===== src/rtl/denoise_edge_top.sv =====
// denoise_edge_top: in-place two-pass chessboard distance transform on RAM0,
// threshold denoise into RAM3, then 4-neighbour edge extraction into RAM2.
// One shared sequencer walks the image per phase; each engine sees the
// sequencer's registered strobes only while its own phase is active.
module denoise_edge_top #(
  parameter int THRESH = 1,
  parameter int IMG_W  = 128,
  parameter int DATA_W = 8
) (
  input  logic              clk,
  input  logic              reset,
  input  logic [DATA_W-1:0] forward_di,
  input  logic [DATA_W-1:0] backward_di,
  input  logic [DATA_W-1:0] threshold_di,
  input  logic [DATA_W-1:0] convolution_di,
  output logic [13:0]       forward_addr,
  output logic [13:0]       backward_addr,
  output logic [13:0]       threshold_addr,
  output logic [13:0]       convolution_addr,
  output logic              forward_wr,
  output logic              backward_wr,
  output logic              threshold_wr,
  output logic              convolution_wr,
  output logic              forward_rd,
  output logic              backward_rd,
  output logic              threshold_rd,
  output logic              convolution_rd,
  output logic [DATA_W-1:0] forward_do,
  output logic [DATA_W-1:0] backward_do,
  output logic              threshold_do,
  output logic              convolution_do,
  output logic [2:0]        f_RAM_sel,
  output logic [2:0]        b_RAM_sel,
  output logic [2:0]        t_RAM_sel,
  output logic [2:0]        c_RAM_sel,
  output logic              done
);

  localparam int LOG_W = $clog2(IMG_W);
  localparam logic [LOG_W-1:0] LAST   = LOG_W'(IMG_W - 1);
  localparam logic [LOG_W:0]   OFF_M1 = '1;
  localparam logic [LOG_W:0]   OFF_P1 = (LOG_W+1)'(1);
  localparam logic [LOG_W:0]   OFF_Z  = '0;
  localparam logic [2:0]       SEL_OFF = 3'd7;

  typedef enum logic [2:0] {P_IDLE, P_FWD, P_BWD, P_THR, P_CONV, P_DONE} phase_t;

  function automatic logic [DATA_W-1:0] min_u(input logic [DATA_W-1:0] a,
                                              input logic [DATA_W-1:0] b);
    return (a < b) ? a : b;
  endfunction

  function automatic logic [DATA_W-1:0] sat_inc(input logic [DATA_W-1:0] a);
    return (a == {DATA_W{1'b1}}) ? a : a + 1'b1;
  endfunction

  phase_t            phase, phase_n;
  logic [2:0]        step, step_n;
  logic [LOG_W-1:0]  row, row_n, col, col_n;
  logic              rd_q, rd_n, wr_q, wr_n;
  logic [13:0]       addr_q, addr_n;
  logic [DATA_W-1:0] do_q, do_n;
  logic [2:0]        sel_q, sel_n;
  logic [DATA_W-1:0] cen, cen_n, acc, acc_n;
  logic              zseen, zseen_n;

  logic [DATA_W-1:0] di_mux, cur, nb_min, res;
  logic [2:0]        rd_sel, wr_sel;
  logic [1:0]        k;
  logic [LOG_W:0]    dr, dc, nr, nc;
  logic              nb_ok;
  logic [13:0]       cen_addr, nb_addr;

  // Route the active engine's read data and pick its read/write RAM index.
  always_comb begin
    di_mux = '0;
    rd_sel = SEL_OFF;
    wr_sel = SEL_OFF;
    case (phase)
      P_FWD:  begin di_mux = forward_di;     rd_sel = 3'd0; wr_sel = 3'd0; end
      P_BWD:  begin di_mux = backward_di;    rd_sel = 3'd0; wr_sel = 3'd0; end
      P_THR:  begin di_mux = threshold_di;   rd_sel = 3'd0; wr_sel = 3'd3; end
      P_CONV: begin di_mux = convolution_di; rd_sel = 3'd3; wr_sel = 3'd2; end
      default: ;
    endcase
  end

  // Neighbour k of the current pixel; out-of-image shows up as a carry into bit LOG_W.
  always_comb begin
    k  = step[1:0] - 2'd1;
    dr = OFF_Z;
    dc = OFF_Z;
    case (phase)
      P_FWD:
        case (k)
          2'd0:    begin dr = OFF_M1; dc = OFF_M1; end
          2'd1:    dr = OFF_M1;
          2'd2:    begin dr = OFF_M1; dc = OFF_P1; end
          default: dc = OFF_M1;
        endcase
      P_BWD:
        case (k)
          2'd0:    dc = OFF_P1;
          2'd1:    begin dr = OFF_P1; dc = OFF_M1; end
          2'd2:    dr = OFF_P1;
          default: begin dr = OFF_P1; dc = OFF_P1; end
        endcase
      P_CONV:
        case (k)
          2'd0:    dr = OFF_M1;
          2'd1:    dr = OFF_P1;
          2'd2:    dc = OFF_P1;
          default: dc = OFF_M1;
        endcase
      default: ;
    endcase
    nr       = {1'b0, row} + dr;
    nc       = {1'b0, col} + dc;
    nb_ok    = ~nr[LOG_W] & ~nc[LOG_W];
    nb_addr  = 14'({nr[LOG_W-1:0], nc[LOG_W-1:0]});
    cen_addr = 14'({row, col});
  end

  // Per-phase result from the centre and the running neighbour minimum / zero flag.
  always_comb begin
    cur    = rd_q ? di_mux : '0;
    nb_min = min_u(acc, cur);
    case (phase)
      P_FWD:   res = sat_inc(nb_min);
      P_BWD:   res = min_u(cen, sat_inc(nb_min));
      default: res = {{(DATA_W-1){1'b0}}, (cen != '0) && (zseen || (cur == '0))};
    endcase
  end

  // Sequencer next state: step 0 reads centre, 1..4 issue neighbours while
  // collecting the previous read, 5 writes, 6 advances pixel or phase.
  always_comb begin
    phase_n = phase;
    step_n  = step;
    row_n   = row;
    col_n   = col;
    rd_n    = 1'b0;
    wr_n    = 1'b0;
    addr_n  = addr_q;
    do_n    = do_q;
    sel_n   = sel_q;
    cen_n   = cen;
    acc_n   = acc;
    zseen_n = zseen;
    case (phase)
      P_IDLE: begin
        phase_n = P_FWD;
        step_n  = '0;
        row_n   = '0;
        col_n   = '0;
      end
      P_FWD, P_BWD, P_THR, P_CONV: begin
        case (step)
          3'd0: begin
            rd_n    = 1'b1;
            addr_n  = cen_addr;
            sel_n   = rd_sel;
            acc_n   = '1;
            zseen_n = 1'b0;
            step_n  = 3'd1;
          end
          3'd1: begin
            cen_n = cur;
            if ((phase == P_FWD || phase == P_BWD) && cur == '0) begin
              step_n = 3'd6;
            end else if (phase == P_THR) begin
              wr_n   = 1'b1;
              addr_n = cen_addr;
              do_n   = {{(DATA_W-1){1'b0}}, cur > DATA_W'(THRESH)};
              sel_n  = wr_sel;
              step_n = 3'd6;
            end else begin
              rd_n   = nb_ok;
              addr_n = nb_ok ? nb_addr : addr_q;
              sel_n  = rd_sel;
              step_n = 3'd2;
            end
          end
          3'd2, 3'd3, 3'd4: begin
            acc_n   = nb_min;
            zseen_n = zseen | (cur == '0);
            rd_n    = nb_ok;
            addr_n  = nb_ok ? nb_addr : addr_q;
            sel_n   = rd_sel;
            step_n  = step + 3'd1;
          end
          3'd5: begin
            wr_n   = 1'b1;
            addr_n = cen_addr;
            do_n   = res;
            sel_n  = wr_sel;
            step_n = 3'd6;
          end
          default: begin
            step_n = '0;
            if (phase == P_BWD) begin
              if (col != '0) begin
                col_n = col - 1'b1;
              end else if (row != '0) begin
                row_n = row - 1'b1;
                col_n = LAST;
              end else begin
                phase_n = P_THR;
                row_n   = '0;
                col_n   = '0;
              end
            end else begin
              if (col != LAST) begin
                col_n = col + 1'b1;
              end else if (row != LAST) begin
                row_n = row + 1'b1;
                col_n = '0;
              end else begin
                row_n = '0;
                col_n = '0;
                case (phase)
                  P_FWD:   begin phase_n = P_BWD; row_n = LAST; col_n = LAST; end
                  P_THR:   phase_n = P_CONV;
                  default: phase_n = P_DONE;
                endcase
              end
            end
          end
        endcase
      end
      default: ;
    endcase
  end

  // Control and port registers; reset aborts any access in flight.
  always_ff @(posedge clk) begin
    if (reset) begin
      phase  <= P_IDLE;
      step   <= '0;
      row    <= '0;
      col    <= '0;
      rd_q   <= 1'b0;
      wr_q   <= 1'b0;
      addr_q <= '0;
      do_q   <= '0;
      sel_q  <= SEL_OFF;
    end else begin
      phase  <= phase_n;
      step   <= step_n;
      row    <= row_n;
      col    <= col_n;
      rd_q   <= rd_n;
      wr_q   <= wr_n;
      addr_q <= addr_n;
      do_q   <= do_n;
      sel_q  <= sel_n;
    end
  end

  // Per-pixel working data; always rewritten before use so it needs no reset.
  always_ff @(posedge clk) begin
    cen   <= cen_n;
    acc   <= acc_n;
    zseen <= zseen_n;
  end

  assign forward_rd       = (phase == P_FWD)  && rd_q;
  assign backward_rd      = (phase == P_BWD)  && rd_q;
  assign threshold_rd     = (phase == P_THR)  && rd_q;
  assign convolution_rd   = (phase == P_CONV) && rd_q;
  assign forward_wr       = (phase == P_FWD)  && wr_q;
  assign backward_wr      = (phase == P_BWD)  && wr_q;
  assign threshold_wr     = (phase == P_THR)  && wr_q;
  assign convolution_wr   = (phase == P_CONV) && wr_q;
  assign forward_addr     = (phase == P_FWD)  ? addr_q : '0;
  assign backward_addr    = (phase == P_BWD)  ? addr_q : '0;
  assign threshold_addr   = (phase == P_THR)  ? addr_q : '0;
  assign convolution_addr = (phase == P_CONV) ? addr_q : '0;
  assign forward_do       = (phase == P_FWD)  ? do_q : '0;
  assign backward_do      = (phase == P_BWD)  ? do_q : '0;
  assign threshold_do     = (phase == P_THR)  && do_q[0];
  assign convolution_do   = (phase == P_CONV) && do_q[0];
  assign f_RAM_sel        = (phase == P_FWD)  ? sel_q : SEL_OFF;
  assign b_RAM_sel        = (phase == P_BWD)  ? sel_q : SEL_OFF;
  assign t_RAM_sel        = (phase == P_THR)  ? sel_q : SEL_OFF;
  assign c_RAM_sel        = (phase == P_CONV) ? sel_q : SEL_OFF;
  assign done             = (phase == P_DONE);

endmodule


===== config.mk =====
export PLATFORM = ihp-sg13g2
export DESIGN_NAME = denoise_edge_top
export DESIGN_NICKNAME = d
export VERILOG_FILES = /design/src/rtl/denoise_edge_top.sv
export SDC_FILE = /design/constraint.sdc
export NUM_CORES = 1
export LEC_CHECK = 0
export ABC_CLOCK_PERIOD_IN_PS = 3200
export BUFFER_PORTS_ARGS = -buffer_cell sg13g2_buf_2
export CAP_MARGIN = 0
export CORE_MARGIN = 18
export CORE_UTILIZATION = 59
export CTS_BUF_LIST = sg13g2_buf_4 sg13g2_buf_8 sg13g2_buf_16
export DETAILED_ROUTE_END_ITERATION = 10
export PLACE_DENSITY = 0.94
export SLEW_MARGIN = 5
export SYNTH_ARGS = -nofsm -noshare
export SYNTH_HDL_FRONTEND = slang
export SYNTH_SLANG_ARGS = --single-unit

===== constraint.sdc =====
create_clock -name clk -period 3.2 [get_ports clk]
set_clock_uncertainty 0.2 [all_clocks]
set_input_delay 0.16 -clock clk [delete_from_list [all_inputs] [get_ports clk]]
set_output_delay 0.16 -clock clk [all_outputs]
set_load 0.02 [all_outputs]

After elaboration in Yosys (flattened, before gate mapping):

Index checks and enable logic that the tools add are counted.

* add/subtract/negate cells: 9
* magnitude comparators: 3
* equality and inequality tests: 22
* muxes and demuxes: 71
* bitwise logic cells: 5
* reductions and logical operators: 44

Operators by type and width (number)
* 8-bit one-hot mux with 2 select lines: 7
* 14-bit two-way mux: 7
* 7-bit two-way mux: 13
* 8-bit two-way mux: 9
* 8-bit one-hot mux with 3 select lines: 2
* 3-bit two-way mux: 14
* 14-bit one-hot mux with 3 select lines: 1
* 8-bit one-hot mux with 4 select lines: 1
* 7-bit one-hot mux with 2 select lines: 2
* 3-bit one-hot mux with 2 select lines: 4
* 3-bit one-hot mux with 3 select lines: 2
* 7-bit by 8-bit adder with 8-bit output: 2
* 8-bit < comparator: 2
* 7-bit by 1-bit adder with 7-bit output, second input constant: 2
* 7-bit inequality test, second input constant: 2
* 7-bit nonzero test: 2
* 7-bit by 1-bit subtractor with 7-bit output, second input constant: 2
* 3-bit by 2-bit equality test with 1-bit output, second input constant: 4
* 3-bit equality test, second input constant: 4
* 1-bit logical AND: 12
* 3-bit inequality test, second input constant: 4
* 3-bit one-hot mux with 4 select lines: 1
* 3-bit OR reduction: 3
* 8-bit by 1-bit adder with 8-bit output, second input constant: 1
* other kinds (28): 51

* register bits after elaboration: 64
* output and inout port bits: 95

Longest topological paths before layout:

Gate-level depths: netlist of the first run.

* depth in word-level cells: 12
* gate-level depth with buffers: 20
* gate-level depth less buffers: 14

Least setup slack after synthesis of the first run:

Ideal clock, no wire load.

* kind: register to register
* from: reg phase[1]
* to: reg do_q[1]
* setup time: 0.122 ns
* data arrival time: 2.399 ns
* data required time: 2.878 ns
* setup slack: 0.479 ns
* cell stages (with the launch flop): 19
* buffers on the path: 4
* period minus slack after synthesis: 2.721 ns
* path through: dfrbpq_1 buf_16 mux2_1 and2_1 o21ai_1 buf_1 a21o_1 a21oi_1 o21ai_1 buf_4 mux2_2 and2_1 a221oi_1 nand2_2 a221oi_1 a21o_2 buf_8 and4_1 nand3b_1

* cells in the longest elaborated chain, start to end: 11
* elaborated cells between the ends (all ways): 22

Ends and longest elaborated chain
* start, declared: line 57 `phase_t phase, phase_n;`
* start signal, assigned: line 248 `phase <= phase_n;`
* 3-bit equality test (tied with other cells): line 79, 150
* 8-bit one-hot mux with 4 select lines: line 79 `case (phase)`
* 8-bit two-way mux: line 126 `cur = rd_q ? di_mux : '0;`
* 8-bit < comparator: line 50 `return (a < b) ? a : b;`
* 8-bit two-way mux: line 50
* 8-bit by 1-bit adder with 8-bit output / 8-bit equality test (equally long branches): line 54 `return (a == {DATA_W{1'b1}}) ? a : a + 1'b1;`
* 8-bit two-way mux: line 54
* 8-bit < comparator: line 50
* 8-bit two-way mux: line 50
* 8-bit one-hot mux with 2 select lines: line 128 `case (phase)`
* 8-bit one-hot mux with 2 select lines: line 158 `case (step)`
* end signal, assigned: line 255 `do_q <= do_n;`
* end, declared: line 62 `logic [DATA_W-1:0] do_q, do_n;`

Parallel ways exist; a longest one is shown, timed or not.
A chain may end at the register's enable or synchronous reset.

Worst setup path in the final report of the first run:

Ends and elaborated chain as after synthesis.

==> qor.txt, run 1 <==
post-synthesis cell type count: 40
number of global-route vias before repair: 7081
DRT Wirelength: 29100 um
Metal4 WL: 2470 um
LEAKAGE: 453 nW
Area growth syn-to-layout: 18.4%
WS Path Type: flip-flop to flip-flop
largest net degree at the start of global routing: 17
WL Metal3: 12800 um
measured slew at the worst slew-check pin: 0.432 ns
clock buffer depth: 2
failing checks: max-fanout violations
Pwr Density: 264 nW/um2
crit start category: flip-flop
Seq cells post-synth: 64
initial core utilization: 0.596
share of cells above drive strength 1: 0.142
setup ws final: 0.149 ns
Core Region: 19700 um2
Critical Path AT: 3.02 ns
outcome: finished with violations
max frequency: 0.328 GHz
crit end category: flip-flop
max_cap viols: 0
Slew HR: 0.828
H-tree depth: 4
DP Wirelength: 22600 um
final std cells w/o fill: 1178
CP cell instances: buf_4 > mux2_1 > nand2_1 > a21oi_2 > a221oi_1 > o21ai_1 > o21ai_1 > buf_2 > buf_1 > mux2_1 > and2_1 > a21o_1 > nor4_2 > a221oi_1 > a21o_2 > and4_1 > nand3b_1
Required @ worst endpoint: 3.17 ns
Avg Inst Size Synth: 12.0 um2
Pins Over Slew Limit: 0
Num Clock Sinks: 64
R2R cell count: 17
GR Util All Layers: 0.124
CTS tree: built
filler cell count in the final layout: 941
Placer Congestion: 0.531
Hold WC Path Type: flip-flop to flip-flop
Clock Tree Root: buf_8
Tapcells: 0
DR iter-0 viols: 796
dpl cells: 1148
routed vias/inst: 6.48
drt drc: 0
Ys Warns: 1
Syn Inst Count: 980
setup tns final: 0 ns
final worst path period share: 0.954
Layout Nets: 1214
DRT Pass-1 Iters: 5
via count: 7634
Antenna diodes: 0
Placement Rows: 37
critical-path cell with the highest stage delay: dfrbpq_1
sequential element share of the synthesized area: 0.268
Clock Latency Late Sink: 0.29 ns
Crit path max-delay family: compound AO/OA/AOI/OAI gates
final setup fails: 0
Post-DRT Antenna Nets: 0
Buf/Inv on CP: 3
total CTS buffers: 17
I/O pin total: 129
total gr overflow: 0
max-fanout violation count: 1
drt wl/cell: 24.7 um
chip height: 177 um
final critical path time including I/O delays and setup: 3.05 ns
cell count of the worst hold path: 2
Final Hold Viols: 0
initial antenna violation count: 0
Die Width: 177 um
peak fanout along the critical path: 7
routed length on Metal2: 13800 um
pre-CTS WS: -0.0565 ns
delay of the slowest critical-path stage: 0.25 ns
final core utilization: 0.706
Crit path depth: 17
first-pass GRT wire length: 45200 um
Worst IR Drop VDD: 0.00499 V
Top FF cell, synth: dfrbpq_1
die area: 31300 um2
WHS: 0.0949 ns
I/O Buffers: 128
cell area after synthesis: 11700 um2
Worst-path clk slew: 0.03 ns
## placed cells by master, fill, tap and decap left out, drive strengths merged, types with 33 or more instances in the layout
| cell type | count |
|---|---|
| a22oi | 39 |
| a21oi | 81 |
| inv | 39 |
| tiehi | 64 |
| o21ai | 89 |
| nand2 | 90 |
| and2 | 106 |
| dfrbpq | 64 |
| nor3 | 33 |
| buf | 236 |
| nor2 | 97 |
## metrics by stage
| step | total power [mW] | cell area, um2 |
|---|---|---|
| final | 3.66 | 13900 |
| after global routing | 3.85 | 13900 |
| after CTS | 3.63 | 13800 |
| after detailed placement | 2.56 | 13000 |
| after global placement | 2.52 | 13000 |
| after floorplan | 2.30 | 12200 |
## cell type report
| cell class | count | area, um2 | share of cell area |
|---|---|---|---|
| multi-input cells | 774 | 7460 | 0.537 |
| repair buffers | 220 | 1860 | 0.134 |
| clock buffers | 17 | 749 | 0.0540 |
| flip-flops and latches | 64 | 3140 | 0.226 |
| inverters | 39 | 212 | 0.0153 |
| tie cells | 64 | 464 | 0.0335 |
## power breakdown
part,internal (mW),total [mW],switching [mW]
Clock,0.747,1.04,0.294
Combinational,0.433,1.19,0.758
Sequential,1.29,1.43,0.143
Total,2.47,3.66,1.19
## path summary, 6_finish.rpt
path | from | end | slack, ns
worst max-delay path | phase[1] | do_q[1] | 0.15
worst min-delay path | zseen | zseen | 0.09
worst max register to register | phase[1] | do_q[1] | 0.15
worst min register to register | zseen | zseen | 0.09
## cell families after synthesis
kind of cell / after synthesis / share of synthesized area
AND/OR/NAND/NOR: 486 / 0.365
AO/OA/AOI/OAI: 257 / 0.225
buffers and inverters: 141 / 0.0958
flip-flops: 64 / 0.268
multiplexers: 18 / 0.0297
XOR/XNOR: 13 / 0.0161
other: 1 / 0.000619
## cell usage after synthesis, types with 11 or more instances
master    instances  area share
a22oi_1          39       0.036
a21o_1           24       0.026
xnor2_1          11       0.014
nor3_1           32       0.025
or2_1            17       0.013
nor2_1           97       0.060
inv_1            39       0.018
mux2_1           16       0.025
buf_1            81       0.050
nand4_1          12       0.011
and2_1          105       0.081
nor2b_1          29       0.022
dfrbpq_1         64        0.27
nand2b_1         30       0.023
a221oi_1         23       0.028
nand2_1          89       0.055
o21ai_1          89       0.069
nand3b_1         13       0.014
nand3_1          31       0.024
a21oi_1          77       0.060
## repair_timing
item	in CTS	in global routing
gates resized for setup	0	5
setup buffers	2	10
pin swaps	1	5
hold buffers	1	0
endpoints found under the hold margin	3	0
setup endpoints to repair	5	21
## flip-flops by register name (all words and copies together), names as in the netlist
signal and flops:
acc 8, addr_q 14, cen 8, col 7
do_q 8, phase 3, rd_q 1, row 7
sel_q 3, step 3, wr_q 1, zseen 1
## metal layers
layer   up-vias  global-route usage  share of wire
Metal1     3724                   -              -
Metal2     3465               0.309           0.47
Metal3      429               0.191           0.44
Metal4       16             0.00913          0.085
Metal5        -                   0         0.0025
## tightest hold or removal path: stages, from the launching register on
cell and delay (ns):
dfrbpq_1 0.18, a21oi_1 0.05, a21oi_1 0.03
Power figures use the tool's default switching activity.
==> run 2: changes to the inputs <==
--- a/config.mk
+++ b/config.mk
@@ -5,11 +5,12 @@
 export SDC_FILE = /design/constraint.sdc
 export NUM_CORES = 1
 export LEC_CHECK = 0
+export ABC_AREA = 1
 export ABC_CLOCK_PERIOD_IN_PS = 3200
 export BUFFER_PORTS_ARGS = -buffer_cell sg13g2_buf_2
 export CAP_MARGIN = 0
 export CORE_MARGIN = 18
-export CORE_UTILIZATION = 59
+export CORE_UTILIZATION = 57
 export CTS_BUF_LIST = sg13g2_buf_4 sg13g2_buf_8 sg13g2_buf_16
 export DETAILED_ROUTE_END_ITERATION = 10
 export PLACE_DENSITY = 0.94
==> qor.txt, run 2 <==
top-count cell post-synth: nor2_1 (was and2_1)
setup ws final: -0.130 ns (was 0.149 ns)
outcome: finished with violations (unchanged)
Ys Warns: 1 (unchanged)
number of global-route vias before repair: 6112 (was 7081)
first-pass GRT wire length: 39900 um (was 45200 um)
measured slew at the worst slew-check pin: 0.397 ns (was 0.432 ns)
Critical Path AT: 3.46 ns (was 3.02 ns)
initial antenna violation count: 0 (unchanged)
DRT Wirelength: 27300 um (was 29100 um)
Required @ worst endpoint: 3.33 ns (was 3.17 ns)
share of cells above drive strength 1: 0.208 (was 0.142)
Placement Rows: 34 (was 37)
commonest non-fill, non-tap cell in the layout: nor2_1 (was buf_2)
DRT Pass-1 Iters: 5 (unchanged)
Die Width: 168 um (was 177 um)
initial core utilization: 0.588 (was 0.596)
failing checks: max-fanout violations, negative setup slack (was max-fanout violations)
final worst path period share: 1.04 (was 0.954)
multi-input combinational cell area: 5680 um2 (was 7460 um2)
post-synthesis xor/xnor area fraction: 0.0395 (was 0.0161)
max reg flops: 14 (unchanged)
Pwr Total: 4.49 mW (was 3.66 mW)
final setup fails: 7 (was 0)
Clock Latency Late Sink: 0.46 ns (was 0.29 ns)
I/O Buffers: 128 (unchanged)
DR iter-0 viols: 568 (was 796)
max_cap viols: 0 (unchanged)
Final Hold Viols: 0 (unchanged)
Post-synth top cells: 162 x nor2_1, 133 x nand2_1, 123 x inv_1 (was 105 x and2_1, 97 x nor2_1, 89 x nand2_1, 89 x o21ai_1, 81 x buf_1)
compound-gate portion of the synthesized area: 0.193 (was 0.225)
GR Util All Layers: 0.122 (was 0.124)
filler cell count in the final layout: 721 (was 941)
Simple-Gate Fraction of Synth Area: 0.329 (was 0.365)
delay of the slowest critical-path stage: 0.21 ns (was 0.25 ns)
max frequency: 0.300 GHz (was 0.328 GHz)
Buf/Inv on CP: 5 (was 3)
Reg area: 3140 um2 (about the same)
Area growth syn-to-layout: 31.3% (was 18.4%)
commonest cells after routing, fill and taps aside: 158 x nor2_1, 139 x buf_2, 121 x inv_1 (was 135 x buf_2, 105 x and2_1, 97 x nor2_1)
crit start category: flip-flop (unchanged)
routed vias/inst: 6.05 (was 6.48)
total CTS buffers: 17 (unchanged)
drt drc: 0 (unchanged)
RSZ-0062 raised after global routing: yes
r2r setup slk: -0.13 ns (was 0.15 ns)
die area: 28200 um2 (was 31300 um2)
Crit path max-delay family: simple AND/OR/NAND/NOR gates (was compound AO/OA/AOI/OAI gates)
Reg with most FFs: addr_q (unchanged)
Worst IR Drop VDD: 0.00834 V (was 0.00499 V)
Top FF cell, synth: dfrbpq_1 (unchanged)
Layout Nets: 1188 (was 1214)
post-synth top area share: 0.316 (was 0.268)
Syn Inst Count: 862 (was 980)
Placer Congestion: 0.624 (was 0.531)
multiplexer share of the synthesized area: 0 (was 0.0297)
Seq cells post-synth: 64 (unchanged)
cell area after synthesis: 9940 um2 (was 11700 um2)
Pwr Density: 344 nW/um2 (was 264 nW/um2)
Core Region: 16900 um2 (was 19700 um2)
chip height: 168 um (was 177 um)
max-fanout violation count: 1 (unchanged)
Post-DP Area: 11500 um2 (was 13000 um2)
peak fanout along the critical path: 5 (was 7)
post-synthesis cell type count: 35 (was 40)
WS Path Type: flip-flop to flip-flop (unchanged)
Tapcells: 0 (unchanged)
crit end category: flip-flop (unchanged)
largest net degree at the start of global routing: 17 (unchanged)
cell area after layout: 13000 um2 (was 13900 um2)
Pins Over Slew Limit: 0 (unchanged)
critical-path cell with the highest stage delay: dfrbpq_2 (was dfrbpq_1)
LEAKAGE: 342 nW (was 453 nW)
Hold WC Path Type: input pin to flip-flop (was flip-flop to flip-flop)
H-tree depth: 4 (unchanged)
sequential element share of the synthesized area: 0.316 (was 0.268)
Synth area leaders: dfrbpq_1 32%, nor2_1 12%, nand2_1 9.7% (was dfrbpq_1 27%, and2_1 8.1%, o21ai_1 6.9%)
DP Wirelength: 19600 um (was 22600 um)
total gr overflow: 0 (unchanged)
Worst-path clk slew: 0.04 ns (was 0.03 ns)
clock buffer depth: 2 (unchanged)
CTS tree: built (unchanged)
final critical path time including I/O delays and setup: 3.33 ns (was 3.05 ns)
I/O pin total: 129 (unchanged)
dominant cell type by area after synthesis: dfrbpq_1 (unchanged)
Clock Tree Root: buf_4 (was buf_8)
via count: 6971 (was 7634)
largest family of logic cells by synthesized area: simple AND/OR/NAND/NOR gates (unchanged)
most used cell, CP: nand2_2
Antenna diodes: 0 (unchanged)
Post-DRT Antenna Nets: 0 (unchanged)
Slew HR: 0.842 (was 0.828)
drt wl/cell: 23.7 um (was 24.7 um)
Avg Inst Size Synth: 11.5 um2 (was 12.0 um2)
Num Clock Sinks: 64 (unchanged)
-- run 2: repair_timing --
item,CTS,global route
resized for setup,6,41
pin swaps,4,23
setup endpoints to repair,8,20
hold buffers,19,0
setup buffers,7,42
endpoints found under the hold margin,35,0
-- run 2: through the flow --
step	hold WS (ns)	setup TNS, ns	setup WS, ns	util	std cells
5_1_grt	0.0654	-2.21	-0.305	0.772	1152
3_3_place_gp	0.0939	-0.0788	-0.0278	0.679	1067
2_1_floorplan	0.0813	0	0.311	-	925
4_1_cts	0.0396	0	0.0191	0.745	1110
6_report	0.0729	-0.586	-0.130	0.772	1152
3_5_place_dp	0.0996	-0.684	-0.195	0.679	1067
-- run 2: routing by layer --
metal,vias up,wire length (um),global-route usage
Metal5,-,62,0
Metal4,12,2760,0.0105
Metal3,470,11500,0.180
Metal2,3153,13000,0.314
Metal1,3336,-,-
-- run 2: final cells by class --
class	count	area share
Clock buffer	17	0.0567
Inverter	128	0.0552
Multi-Input combinational cell	627	0.435
Sequential cell	64	0.241
Tie cell	64	0.0356
Timing Repair Buffer	252	0.177
-- run 2: final timing paths --
kind         cells past startpoint  endpoint              start
min                              9    acc[2]  convolution_di[2]
max                             36   do_q[1]           phase[1]
max reg2reg                     36   do_q[1]           phase[1]
min reg2reg                      2   do_q[5]            do_q[5]
-- run 2: kinds of logic (layout without fill, tap and decap cells) --
| kind of cell | after synthesis | after routing |
|---|---|---|
| buffers and inverters | 170 | 397 |
| xor gates and xnor gates | 27 | 27 |
| and+or+nand+nor | 406 | 406 |
| DFF | 64 | 64 |
| AOI/OAI and AO/OA | 194 | 194 |
| other | 1 | 64 |
-- run 2: tightest hold or removal path: stages --
cell	delay [ns]
buf_2	0.06
nand3_1	0.04
nand2_1	0.05
nor2_1	0.08
nor2b_2	0.06
nand3_1	0.06
nand2_2	0.07
inv_1	0.07
a22oi_1	0.05
-- run 2: where the power goes --
| part | switching (mW) | total (mW) | internal (mW) |
|---|---|---|---|
| clock | 0.289 | 1.05 | 0.764 |
| sequential | 0.156 | 1.58 | 1.43 |
| combinational | 1.23 | 1.86 | 0.630 |
